### config.mk
export PLATFORM = asap7
export DESIGN_NAME = updi_uart_tx
export DESIGN_NICKNAME = d
export VERILOG_FILES = /design/src/rtl/updi_uart_tx.sv
export SDC_FILE = /design/constraint.sdc
export NUM_CORES = 1
export LEC_CHECK = 0
export ABC_AREA = 0
export BUFFER_PORTS_ARGS = -buffer_cell BUFx2_ASAP7_75t_R
export CORE_MARGIN = 1
export CORE_UTILIZATION = 27
export CORNER = WC
export CTS_CLUSTER_DIAMETER = 5
export CTS_CLUSTER_SIZE = 30
export DETAILED_ROUTE_END_ITERATION = 16
export GPL_ROUTABILITY_DRIVEN = 0
export HOLD_SLACK_MARGIN = 12.0
export PLACE_DENSITY = 0.53
export SYNTH_ARGS = -nofsm -noshare
export SYNTH_HDL_FRONTEND = slang
export SYNTH_SLANG_ARGS = --single-unit
### constraint.sdc
# times in ps, capacitances in fF
create_clock -name clk -period 440 [get_ports clk]
set_input_delay 44 -clock clk [delete_from_list [all_inputs] [get_ports clk]]
set_output_delay 44 -clock clk [all_outputs]
set_load 3 [all_outputs]
### src/rtl/updi_uart_tx.sv
// updi_uart_tx
// Bit-level UPDI transmitter. Pops bytes from a show-ahead TX FIFO and
// serialises them as 8E2 frames (start, 8 data bits LSB first, even parity,
// two stop bits) on the single-wire UPDI line. Also produces a BREAK (line
// held low for BREAK_BITS bit times followed by two stop bits) on request.
// The pad enable is dropped whenever the sequencer is idle so the open-drain
// pad releases the line to its pull-up between frames.
//
// Timing: the pop strobe, busy and the sequencer state update on the same
// edge. The line register follows the sequencer one cycle later, so the line
// goes low the cycle after the pop strobe. frame_done is aligned with the
// line: it pulses in the first released cycle after the last stop bit.
module updi_uart_tx #(
  parameter int CLKS_PER_BIT = 16,
  parameter int BREAK_BITS   = 24,
  parameter int CNT_W        = $clog2(CLKS_PER_BIT*BREAK_BITS+1)
) (
  input  logic       clk,
  input  logic       rst_n,
  input  logic [7:0] uart_tx_fifo_data,
  input  logic       uart_tx_fifo_empty,
  output logic       uart_tx_fifo_rd_en,
  input  logic       break_req,
  output logic       updi_tx,
  output logic       updi_oe,
  output logic       busy,
  output logic       frame_done
);

  typedef enum logic [2:0] {
    S_IDLE   = 3'd0,
    S_START  = 3'd1,
    S_DATA   = 3'd2,
    S_PARITY = 3'd3,
    S_STOP   = 3'd4,
    S_BRK    = 3'd5
  } state_t;

  // Counter reload values: the counter runs down to zero, so a load of N-1
  // gives a state that lasts exactly N cycles.
  localparam logic [CNT_W-1:0] BIT_LOAD  = CNT_W'(CLKS_PER_BIT - 1);
  localparam logic [CNT_W-1:0] STOP_LOAD = CNT_W'(2*CLKS_PER_BIT - 1);
  localparam logic [CNT_W-1:0] BRK_LOAD  = CNT_W'(BREAK_BITS*CLKS_PER_BIT - 1);
  localparam logic [CNT_W-1:0] CNT_ZERO  = {CNT_W{1'b0}};
  localparam logic [CNT_W-1:0] CNT_ONE   = CNT_W'(1);

  // Even parity bit: makes the total count of ones over data + parity even.
  function automatic logic f_even_parity(input logic [7:0] d);
    f_even_parity = ^d;
  endfunction

  state_t           r_state;
  logic [CNT_W-1:0] r_cnt;
  logic [2:0]       r_idx;
  logic [7:0]       r_shift;
  logic             r_par;
  logic             r_pend;
  logic             r_rd_en;
  logic             r_busy;
  logic             r_done;
  logic             r_done_d;
  logic             r_tx;
  logic             r_oe;

  logic             w_tick;
  logic [CNT_W-1:0] w_cnt_dec;

  assign w_tick    = (r_cnt == CNT_ZERO);
  assign w_cnt_dec = r_cnt - CNT_ONE;

  // Sequencer: state, bit timing, shift register, BREAK pending flag and status strobes
  always_ff @(posedge clk or negedge rst_n) begin
    if (!rst_n) begin
      r_state <= S_IDLE;
      r_cnt   <= CNT_ZERO;
      r_idx   <= 3'd0;
      r_shift <= 8'h00;
      r_par   <= 1'b0;
      r_pend  <= 1'b0;
      r_rd_en <= 1'b0;
      r_busy  <= 1'b0;
      r_done  <= 1'b0;
    end else begin
      r_rd_en <= 1'b0;
      r_done  <= 1'b0;
      r_busy  <= 1'b1;
      // A request arriving mid-frame is remembered; repeats are absorbed.
      r_pend  <= r_pend | break_req;
      case (r_state)
        S_IDLE: begin
          if (r_pend || break_req) begin
            // BREAK wins over a waiting byte; the byte is not popped.
            r_state <= S_BRK;
            r_cnt   <= BRK_LOAD;
            r_pend  <= 1'b0;
          end else if (!uart_tx_fifo_empty) begin
            r_rd_en <= 1'b1;
            r_shift <= uart_tx_fifo_data;
            r_par   <= f_even_parity(uart_tx_fifo_data);
            r_idx   <= 3'd0;
            r_state <= S_START;
            r_cnt   <= BIT_LOAD;
          end else begin
            r_busy  <= 1'b0;
          end
        end
        S_START: begin
          if (w_tick) begin
            r_state <= S_DATA;
            r_cnt   <= BIT_LOAD;
          end else begin
            r_cnt   <= w_cnt_dec;
          end
        end
        S_DATA: begin
          if (w_tick) begin
            r_shift <= {1'b0, r_shift[7:1]};
            r_cnt   <= BIT_LOAD;
            if (r_idx == 3'd7) begin
              r_state <= S_PARITY;
            end else begin
              r_idx   <= r_idx + 3'd1;
            end
          end else begin
            r_cnt   <= w_cnt_dec;
          end
        end
        S_PARITY: begin
          if (w_tick) begin
            r_state <= S_STOP;
            r_cnt   <= STOP_LOAD;
          end else begin
            r_cnt   <= w_cnt_dec;
          end
        end
        S_BRK: begin
          if (w_tick) begin
            r_state <= S_STOP;
            r_cnt   <= STOP_LOAD;
          end else begin
            r_cnt   <= w_cnt_dec;
          end
        end
        S_STOP: begin
          if (w_tick) begin
            r_state <= S_IDLE;
            r_done  <= 1'b1;
            r_busy  <= r_pend | break_req;
          end else begin
            r_cnt   <= w_cnt_dec;
          end
        end
        default: begin
          r_state <= S_IDLE;
          r_cnt   <= CNT_ZERO;
          r_busy  <= r_pend | break_req;
        end
      endcase
    end
  end

  // Line driver: follows the sequencer one cycle behind so every state's full bit time appears on the pad
  always_ff @(posedge clk or negedge rst_n) begin
    if (!rst_n) begin
      r_tx     <= 1'b1;
      r_oe     <= 1'b0;
      r_done_d <= 1'b0;
    end else begin
      r_done_d <= r_done;
      case (r_state)
        S_IDLE: begin
          r_tx <= 1'b1;
          r_oe <= 1'b0;
        end
        S_START: begin
          r_tx <= 1'b0;
          r_oe <= 1'b1;
        end
        S_DATA: begin
          r_tx <= r_shift[0];
          r_oe <= 1'b1;
        end
        S_PARITY: begin
          r_tx <= r_par;
          r_oe <= 1'b1;
        end
        S_STOP: begin
          r_tx <= 1'b1;
          r_oe <= 1'b1;
        end
        S_BRK: begin
          r_tx <= 1'b0;
          r_oe <= 1'b1;
        end
        default: begin
          r_tx <= 1'b1;
          r_oe <= 1'b0;
        end
      endcase
    end
  end

  assign uart_tx_fifo_rd_en = r_rd_en;
  assign updi_tx            = r_tx;
  assign updi_oe            = r_oe;
  assign busy               = r_busy;
  assign frame_done         = r_done_d;

endmodule
==> summary.txt, run 1 <==
Place
  – DP Wirelength: between 400 and 500 µm
  – Setup WS pre-CTS: 28.51 ps
  – Placement Cell Area: 34.64 µm²
  – I/O Buffers: 16

Clocking
  – Worst-path clk slew: between 50 and 60 ps
  – TritonCTS buffer count: 5
  – Maximum root-to-sink buffer count: 2
  – CTS Sinks: 31
  – Worst-Skew Late Latency: roughly 77 ps
  – CTS tree: done
  – H-tree depth: 2
  – Clock root buffer master: BUFx2

Power and ir drop
  – Worst VDD drop: around 1400 µV
  – PwrDens: ~2900 mW/mm²
  – Switching part of the total: 0.2818
  – Pint: 74.77 µW
  – PnR Total Power: between 100 and 150 µW
  – Clk network pwr share: 0.439
  – Pleak: around 400 nW
  – Net Sw Power: about 30 µW
  – Reg power frac: 0.451
  – Comb pwr share: 0.110

Setup path
  – Worst Setup SP: r_state[2]$_DFFE_PN0P_
  – R2R depth: 5
  – Worst-path fanout max: 10
  – Crit path cell chain: BUFx2, AND2x2, AND5x2, NOR2x2, OAI21x1
  – Critical Path RT: about 480 ps
  – Setup CP Type: reg2reg
  – Critical Path AT: 466 ps
  – R2R Path Start: r_state[2]$_DFFE_PN0P_
  – Slowest CP cell: DFFASRHQNx1
  – Worst setup SP type: flip-flop
  – Crit path capture type: flip-flop
  – Max incr delay on CP: about 99 ps

Floorplanning
  – Die area: 158.6 µm²
  – IO Count: 17
  – Die width: about 13 µm
  – Rows: 38
  – CORE AREA: between 100 and 150 µm²
  – Die extent in y: around 13 µm
  – Initial core utilization: 0.2804

Drt
  – First drt pass iteration count: 3
  – DRC viols: 0
  – Via count: approximately 2200
  – DRT antenna net count: 0
  – Via density: about 6.3
  – Initial drt markers: between 40 and 50
  – Routed WL per cell: roughly 1.7 µm
  – Final WL: ~590 µm

STA
  – RSZ-0062 raised after global routing: false
  – Post-route setup slack: about 16 ps
  – Setup tns final: 0 ps
  – Final hold slack: 18.44 ps
  – Worst clock skew: slightly above 9 ps
  – Final setup violation count: 0
  – Slew Viols, Final: 0
  – Crit share post-route: 0.9646
  – Max Clk Rate: roughly 2400 MHz
  – Post-layout minimum cycle time: about 420 ps
  – Final hold vios: 0
  – Worst Max-Slew Pin Slew: 136.7 ps
  – Max-slew headroom: 0.5727

Logic synthesis
  – Sequential-to-total area share from yosys stat: 0.3879
  – Cell Area, Synth: 30.30 µm²
  – Ys Warns: 1
  – Fraction of registers with async set or reset after synthesis: 1.000
  – Flops & latches, synth: 31
  – Post-Synthesis Cells: approximately 210
  – Post-synth top flop: DFFASRHQNx1
  – Unique masters post-synth: 40
  – Synth Area per Inst: 0.1450 µm²

Finish
  – FF/Latch Area: 11.75 µm²
  – Final instance area: about 36 µm²
  – Commonest non-fill, non-tap cell in the layout: BUFx2
  – P&R area growth vs syn: 18.72%
  – Final #Nets: roughly 280
  – Filler instances: about 530
  – Most frequent cells in the layout: BUFx2 (43), DFFASRHQNx1 (31), TIEHIx1 (31)
  – Share of layout cells above drive strength 1: 0.3346
  – Area of the multi-input gates: 15.47 µm²
  – # diodes: 0

Global route
  – Total grt overflow: 0
  – First-pass GRT wire length: about 950 µm
  – Largest net degree at the start of global routing: 19
  – Vias in the first global route: ~2000
  – All-Layer GR Usage: 0.04602

Run status
  – Status: complete, no violations

Run
  – Max-Cap Viols: 0

Hold path
  – Worst hold path type: in2reg
  – Hold path start: uart_tx_fifo_data[5]
  – Hold Path Stages: 4
worst paths after layout:
kind | to | slack, ps
worst max-delay path | r_shift[6]$_DFFE_PN0P_ | 16
worst min-delay path | r_shift[5]$_DFFE_PN0P_ | 18
worst max register to register | r_shift[6]$_DFFE_PN0P_ | 16
worst min register to register | frame_done$_DFF_PN0_ | 67
max in group asynchronous | r_cnt[2]$_DFFE_PN0P_ | 328
min in group asynchronous | updi_tx$_DFF_PN1_ | 38
routing by layer:
layer | wire, µm | GRT usage
M2 | 248 | 0.1125
M5 | 10 | 0.01145
M3 | 283 | 0.08631
M7 | 0 | 0
M4 | 47 | 0.01529
M6 | 0 | 0
metrics by stage:
step	std cells	util
3_3_place_gp	333	0.3206
4_1_cts	347	0.3321
2_1_floorplan	239	-
6_report	348	0.3329
5_1_grt	348	0.3329
3_5_place_dp	333	0.3206
critical path, delay by kind of cell, from the launching register on:
kind                   cells  cell delay (ps)
AND/OR/NAND/NOR            3              192
flip-flops                 1               99
AO/OA/AOI/OAI              1               32
buffers and inverters      1               62
what timing repair did:
action                                  CTS  global route
gates resized for setup                   0             1
setup buffers                             0             0
endpoints found under the setup margin    0             6
endpoints found under the hold margin    19             1
hold buffers                              6             1
cell type report:
cell class	count	share of cell area
well taps	76	0.06161
tie cells	31	0.03770
repair buffers	40	0.08350
multi-input cells	131	0.4301
flip-flops and latches	31	0.3267
inverters	31	0.03810
clock buffers	7	0.01986
clock inverters	1	0.002432
power by group through the flow:
| stage | registers, mW | logic (mW) | clock network, mW |
|---|---|---|---|
| 2_1_floorplan | 0.0489 | 0.00735 | 0 |
| 3_3_place_gp | 0.0489 | 0.0107 | 0 |
| 3_5_place_dp | 0.0489 | 0.0107 | 0 |
| 4_1_cts | 0.0472 | 0.0115 | 0.0468 |
| 5_1_grt | 0.0472 | 0.0123 | 0.0487 |
| 6_report | 0.0472 | 0.0115 | 0.0459 |
logic make-up after synthesis:
kind of cell	Yosys count	synth area share
flops	31	0.3879
other cells	1	0.001444
simple gates	71	0.2502
buf+inv	46	0.1001
compound gates	51	0.2127
xor+xnor	9	0.04764
cells in the mapped netlist (2+ instances only):
cell type	count	area, µm²
XNOR2x2	8	1.283
NOR2x1	5	0.4374
AND4x1	4	0.4082
OA211x2	2	0.2333
AOI21x1	5	0.5832
OR3x1	19	1.662
BUFx2	3	0.2187
AND5x1	2	0.2333
AO221x1	4	0.5832
AND3x1	8	0.6998
NOR2x2	2	0.2916
NAND2x1	8	0.6998
AND2x2	8	0.6998
AOI221x1	2	0.4082
INVx1	31	1.356
DFFASRHQNx1	31	11.75
AO32x1	3	0.3499
OA22x2	2	0.2916
BUFx6f	7	1.021
OA21x2	9	0.9185
AO21x1	5	0.4374
NAND3x1	4	0.6415
OAI21x1	11	1.283
OR4x1	3	0.3062
OR2x2	2	0.1750
AND5x2	3	0.8748
BUFx3	5	0.4374
registers in the layout, indices dropped and copies added, names as in the netlist, 3 cells and up:
name,flops
r_shift,8
r_idx,3
r_state,3
r_cnt,9
Power figures use the tool's default switching activity.
==> run 2: changes to the inputs <==
- CELL_PAD_IN_SITES_DETAIL_PLACEMENT: not set -> 1
- CELL_PAD_IN_SITES_GLOBAL_PLACEMENT: not set -> 1
- PLACE_DENSITY: 0.53 -> 0.6
==> summary.txt, run 2 (synthesis results as in run 1) <==
Finish
  – P&R area growth vs syn: 17.95% (was 18.72%)
  – Biggest register: r_cnt (unchanged)
  – Filler instances: 618 (was 529)
  – # diodes: 0 (unchanged)
  – Commonest non-fill, non-tap cell in the layout: BUFx2 (unchanged)
  – Most frequent cells in the layout: BUFx2 (42), INVx1 (31), DFFASRHQNx1 (31), TIEHIx1 (31), OR3x1 (19) (was BUFx2 (43), DFFASRHQNx1 (31), TIEHIx1 (31))
  – Area of the multi-input gates: 15.47 µm² (unchanged)
  – Number of flip-flops in the largest register: 9 (unchanged)
  – FF/Latch Area: 11.75 µm² (unchanged)
  – Share of layout cells above drive strength 1: 0.3259 (was 0.3346)
  – Core Util, Final: 0.3308 (was 0.3329)
  – Final #Nets: 281 (was 283)
  – Biggest regs: r_cnt: 9 flops, r_shift: 8 flops (unchanged)

Clocking
  – Post-CTS sizing: 0 (unchanged)
  – Clock root buffer master: BUFx2 (unchanged)
  – Post-CTS Setup Inserts: 0 (unchanged)
  – CTS Sinks: 31 (unchanged)
  – Worst-Skew Late Latency: 77 ps (about the same)
  – CTS tree: done (unchanged)
  – H-tree depth: 2 (unchanged)
  – CTS Hold Bufs: 5 (was 6)
  – TritonCTS buffer count: 5 (unchanged)
  – Worst-path clk slew: 51 ps (was 53 ps)
  – Maximum root-to-sink buffer count: 2 (unchanged)

STA
  – Setup tns final: 0 ps (unchanged)
  – Max Clk Rate: 2410 MHz (was 2356 MHz)
  – Worst Max-Slew Pin Slew: 214.4 ps (was 136.7 ps)
  – RSZ-0062 raised after global routing: false (unchanged)
  – Max-slew headroom: 0.3299 (was 0.5727)
  – Worst clock skew: 9.156 ps (was 9.285 ps)
  – Post-layout minimum cycle time: 415.0 ps (was 424.4 ps)
  – Final hold vios: 0 (unchanged)
  – Final setup violation count: 0 (unchanged)
  – Slew Viols, Final: 0 (unchanged)
  – Crit share post-route: 0.9431 (was 0.9646)

Floorplanning
  – Initial core utilization: 0.2804 (unchanged)
  – Die extent in y: 12.59 µm (unchanged)
  – IO Count: 17 (unchanged)
  – Die area: 158.6 µm² (unchanged)
  – Die width: 12.59 µm (unchanged)
  – Rows: 38 (unchanged)
  – CORE AREA: 108.0 µm² (unchanged)

Global route
  – Vias in the first global route: 1989 (was 1953)
  – First-pass GRT wire length: 987 µm (was 953 µm)
  – Largest net degree at the start of global routing: 32 (was 19)
  – Total grt overflow: 0 (unchanged)
  – All-Layer GR Usage: 0.04745 (was 0.04602)

Power and ir drop
  – Pint: 71.96 µW (was 74.77 µW)
  – Reg power frac: 0.466 (was 0.451)
  – PwrDens: 2839 mW/mm² (was 2910 mW/mm²)
  – Worst VDD drop: 1388 µV (was 1380 µV)
  – Comb pwr share: 0.113 (was 0.110)
  – Switching part of the total: 0.2869 (was 0.2818)
  – Pleak: 392.2 nW (was 397.4 nW)
  – Net Sw Power: 29.10 µW (was 29.50 µW)
  – Clk network pwr share: 0.421 (was 0.439)

Setup path
  – Crit path capture type: flip-flop (unchanged)
  – Critical Path RT: 486 ps (was 482 ps)
  – Worst-path fanout max: 9 (was 10)
  – Critical Path AT: 461 ps (was 466 ps)
  – Setup CP Type: reg2reg (unchanged)
  – Worst setup SP type: flip-flop (unchanged)

Hold path
  – Worst hold path type: in2reg (unchanged)

Drt
  – Final WL: 598 µm (was 589 µm)
  – DRT antenna net count: 0 (unchanged)
  – DRC viols: 0 (unchanged)
  – First drt pass iteration count: 4 (was 3)
  – Via count: 2110 (was 2178)
  – Via density: 6.098 (was 6.259)
  – Initial drt markers: 97 (was 41)
  – Routed WL per cell: 1.728 µm (was 1.693 µm)

Run
  – Max-Cap Viols: 0 (unchanged)

Place
  – DP Wirelength: 444.7 µm (was 438.3 µm)
  – I/O Buffers: 16 (unchanged)

Run status
  – Status: complete, no violations (unchanged)
==> run 2: cell types whose count changed in the layout (fill, tap and decap cells not counted), sizes merged <==
cell and change:
BUF -2
==> run 2: area by class of cell <==
class,count,area share
clock inverters,1,0.002448
flip-flops and latches,31,0.3288
tie cells,31,0.03794
well taps,76,0.06202
multi-input cells,131,0.4329
inverters,31,0.03794
clock buffers,7,0.01795
repair buffers,38,0.07997
==> run 2: path summary, 6_finish.rpt <==
check	startpoint	end	slack, ps	cells after the start
worst max-delay path	r_cnt[2]$_DFFE_PN0P_	r_shift[4]$_DFFE_PN0P_	25	4
worst min-delay path	uart_tx_fifo_data[2]	r_shift[2]$_DFFE_PN0P_	18	4
worst max register to register	r_cnt[2]$_DFFE_PN0P_	r_shift[4]$_DFFE_PN0P_	25	4
worst min register to register	r_done$_DFF_PN0_	frame_done$_DFF_PN0_	66	1
max in group asynchronous	rst_n	updi_tx$_DFF_PN1_	321	2
min in group asynchronous	rst_n	r_cnt[8]$_DFFE_PN0P_	21	2
==> run 2: power by group through the flow <==
stage / Clock [mW] / Sequential (mW) / Combinational, mW
after floorplan: 0 / 0.0489 / 0.00735
after global placement: 0 / 0.0489 / 0.0107
after detailed placement: 0 / 0.0489 / 0.0107
after CTS: 0.0438 / 0.0473 / 0.0113
after global routing: 0.0458 / 0.0473 / 0.0122
final: 0.0427 / 0.0473 / 0.0115
==> run 2: metal layers <==
metal,track usage,share of wire,wire [µm]
M2,0.1170,0.45,271
M3,0.08990,0.47,281
M4,0.01701,0.064,38
M5,0.008142,0.012,7
M6,0,0,0
M7,0,0,0
==> run 2: worst max-delay path, stage by stage, from the launching register on <==
cell and delay [ps]:
DFFASRHQNx1 110, AND5x2 89, AND5x2 96, NOR2x2 54
OAI21x1 31
==> run 2: per-stage QoR <==
step	cells	setup slack (ps)	cell area (µm²)	hold slack, ps	power (mW)
final	346	25.02	35.74	18.27	0.1015
after global routing	346	8.035	35.74	12.85	0.1053
after CTS	344	25.78	35.59	12.38	0.1024
after detailed placement	331	32.38	34.50	68.02	0.05961
after global placement	331	37.75	34.50	67.61	0.05954
after floorplan	239	42.99	31.61	1.158	0.05622
==> run 3: changes to the inputs <==
- CORE_UTILIZATION: 27 -> 49
- PLACE_DENSITY: 0.6 -> 0.9
==> summary.txt, run 3 (synthesis results as in run 1) <==
Run status
  – Status: complete, no violations (unchanged)

Clocking
  – TritonCTS buffer count: 5 (unchanged)
  – Clock root buffer master: BUFx2 (unchanged)
  – H-tree depth: 2 (unchanged)
  – Post-CTS sizing: 0 (unchanged)
  – Worst-path clk slew: 47 ps (was 51 ps)
  – Worst-Skew Late Latency: 77 ps (about the same)
  – CTS Hold Bufs: 5 (unchanged)
  – Maximum root-to-sink buffer count: 2 (unchanged)
  – CTS Sinks: 31 (unchanged)
  – CTS tree: done (unchanged)
  – Post-CTS Setup Inserts: 0 (unchanged)

Setup path
  – Worst-path fanout max: 9 (unchanged)
  – Setup CP Type: reg2reg (unchanged)
  – Slowest CP cell: DFFASRHQNx1 (unchanged)
  – Crit path cell chain: BUFx2, INVx1, AND5x2, OR2x6, AO221x2 (was AND5x2, AND5x2, NOR2x2, OAI21x1)
  – WP buf/inv: 2 (was 0)
  – Max incr delay on CP: 109 ps (was 110 ps)
  – Crit path max-delay family: simple AND/OR/NAND/NOR gates (unchanged)
  – Worst setup SP type: flip-flop (unchanged)
  – Critical Path RT: 489 ps (was 486 ps)
  – Critical Path AT: 464 ps (was 461 ps)
  – Crit path capture type: flip-flop (unchanged)

Power and ir drop
  – PwrDens: 2990 mW/mm² (was 2839 mW/mm²)
  – Net Sw Power: 28.52 µW (was 29.10 µW)
  – Worst VDD drop: 1128 µV (was 1388 µV)
  – Switching part of the total: 0.2718 (was 0.2869)
  – Pint: 76.03 µW (was 71.96 µW)
  – Reg power frac: 0.450 (was 0.466)
  – Pleak: 387.2 nW (was 392.2 nW)
  – PnR Total Power: 104.9 µW (was 101.5 µW)
  – Comb pwr share: 0.110 (was 0.113)
  – Clk network pwr share: 0.439 (was 0.421)

Drt
  – M2 wire length: 223 µm (was 271 µm)
  – Routed WL per cell: 1.800 µm (was 1.728 µm)
  – DRT antenna net count: 0 (unchanged)
  – Final WL: 585 µm (was 598 µm)
  – First drt pass iteration count: 3 (was 4)
  – Routed M3 length: 292 µm (was 281 µm)
  – Via density: 6.837 (was 6.098)
  – Initial drt markers: 82 (was 97)
  – Via count: 2222 (was 2110)
  – Top Metal Used: M5 (unchanged)
  – Total length of routed M4 wires: 49 µm (was 38 µm)
  – DRC viols: 0 (unchanged)

Finish
  – Area of the multi-input gates: 15.47 µm² (unchanged)
  – Commonest non-fill, non-tap cell in the layout: BUFx2 (unchanged)
  – FF/Latch Area: 11.75 µm² (unchanged)
  – Number of flip-flops in the largest register: 9 (unchanged)
  – Post-route non-filler standard cell count: 325 (was 346)
  – # diodes: 0 (unchanged)
  – Biggest regs: r_cnt: 9 flops, r_shift: 8 flops (unchanged)
  – Filler instances: 442 (was 618)
  – P&R area growth vs syn: 15.83% (was 17.95%)
  – Biggest register: r_cnt (unchanged)
  – Share of layout cells above drive strength 1: 0.3234 (was 0.3259)
  – Most frequent cells in the layout: BUFx2 (41), INVx1 (31), DFFASRHQNx1 (31), TIEHIx1 (31), OR3x1 (19) (was BUFx2 (42), INVx1 (31), DFFASRHQNx1 (31), TIEHIx1 (31), OR3x1 (19))
  – Final #Nets: 280 (was 281)

STA
  – Worst clock skew: 8.672 ps (was 9.156 ps)
  – Crit share post-route: 0.9437 (was 0.9431)
  – Max-slew headroom: 0.6178 (was 0.3299)
  – Final hold vios: 0 (unchanged)
  – RSZ-0062 raised after global routing: false (unchanged)
  – Worst Max-Slew Pin Slew: 122.3 ps (was 214.4 ps)
  – Post-route setup slack: 24.76 ps (was 25.02 ps)
  – Final setup violation count: 0 (unchanged)
  – Final hold slack: 18.57 ps (was 18.27 ps)
  – Max Clk Rate: 2408 MHz (was 2410 MHz)
  – Setup tns final: 0 ps (unchanged)
  – Post-layout minimum cycle time: 415.2 ps (was 415.0 ps)
  – Slew Viols, Final: 0 (unchanged)

Floorplanning
  – CORE AREA: 59.19 µm² (was 108.0 µm²)
  – Die extent in y: 9.863 µm (was 12.59 µm)
  – Die area: 97.28 µm² (was 158.6 µm²)
  – IO Count: 17 (unchanged)
  – Initial core utilization: 0.5118 (was 0.2804)
  – Die width: 9.863 µm (was 12.59 µm)
  – Rows: 28 (was 38)

Place
  – Inst Count DP: 311 (was 331)
  – Setup WS pre-CTS: 37.99 ps (was 32.38 ps)
  – DP Wirelength: 439.1 µm (was 444.7 µm)
  – I/O Buffers: 16 (unchanged)

Global route
  – Vias in the first global route: 1951 (was 1989)
  – Total grt overflow: 0 (unchanged)
  – Largest net degree at the start of global routing: 18 (was 32)
  – First-pass GRT wire length: 930 µm (was 987 µm)
  – All-Layer GR Usage: 0.07531 (was 0.04745)

Hold path
  – Worst hold path type: in2async (was in2reg)

Run
  – Max-Cap Viols: 0 (unchanged)
[run 3: cell count changes in the layout (fill, tap and decap cells not counted)]
cell / change
BUFx2: -1
BUFx6f: -1
BUFx8: +1
INVx3: +1
INVx4: -1
[run 3: final timing paths]
| kind | start | endpoint | slack, ps | depth (start not counted) |
|---|---|---|---|---|
| max in group asynchronous | rst_n | r_cnt[8]$_DFFE_PN0P_ | 315 | 5 |
| min in group clk | uart_tx_fifo_data[1] | r_shift[1]$_DFFE_PN0P_ | 20 | 4 |
| hold / removal | rst_n | updi_tx$_DFF_PN1_ | 19 | 4 |
| hold reg to reg | r_done$_DFF_PN0_ | frame_done$_DFF_PN0_ | 61 | 1 |
| setup reg to reg | r_state[2]$_DFFE_PN0P_ | r_cnt[8]$_DFFE_PN0P_ | 25 | 5 |
| setup / recovery | r_state[2]$_DFFE_PN0P_ | r_cnt[8]$_DFFE_PN0P_ | 25 | 5 |
[run 3: worst min-delay path: cells and delay by family]
kind     cells  cell delay [ps]
buf+inv      4               98
[run 3: power by group through the flow]
stage | clock, mW | combinational (mW) | sequential (mW)
finish | 0.0461 | 0.0116 | 0.0473
global route | 0.0484 | 0.0123 | 0.0472
CTS | 0.0464 | 0.0114 | 0.0473
detailed placement | 0 | 0.0108 | 0.0489
global placement | 0 | 0.0107 | 0.0489
floorplan | 0 | 0.00735 | 0.0489
[run 3: metal layers]
layer | track usage | vias to the layer above
M4 | 0.01789 | 19
M3 | 0.1447 | 117
M2 | 0.1788 | 1274
M1 | - | 812
M5 | 0.02645 | 0
M6 | 0 | 0
M7 | 0 | -
[run 3: layout make-up]
cell class / count / area share
multi-input combinational: 131 / 0.4408
sequential: 31 / 0.3349
timing repair buffer: 37 / 0.07727
tap: 56 / 0.04653
inverter: 31 / 0.03864
tie: 31 / 0.03864
clock buffer: 7 / 0.02119
clock inverter: 1 / 0.002077
[run 3: stage by stage]
| step | util | area (µm²) |
|---|---|---|
| global placement | 0.5717 | 33.84 |
| floorplan | - | 31.61 |
| detailed placement | 0.5717 | 33.84 |
| finish | 0.5929 | 35.09 |
| CTS | 0.5916 | 35.02 |
| global route | 0.5929 | 35.09 |
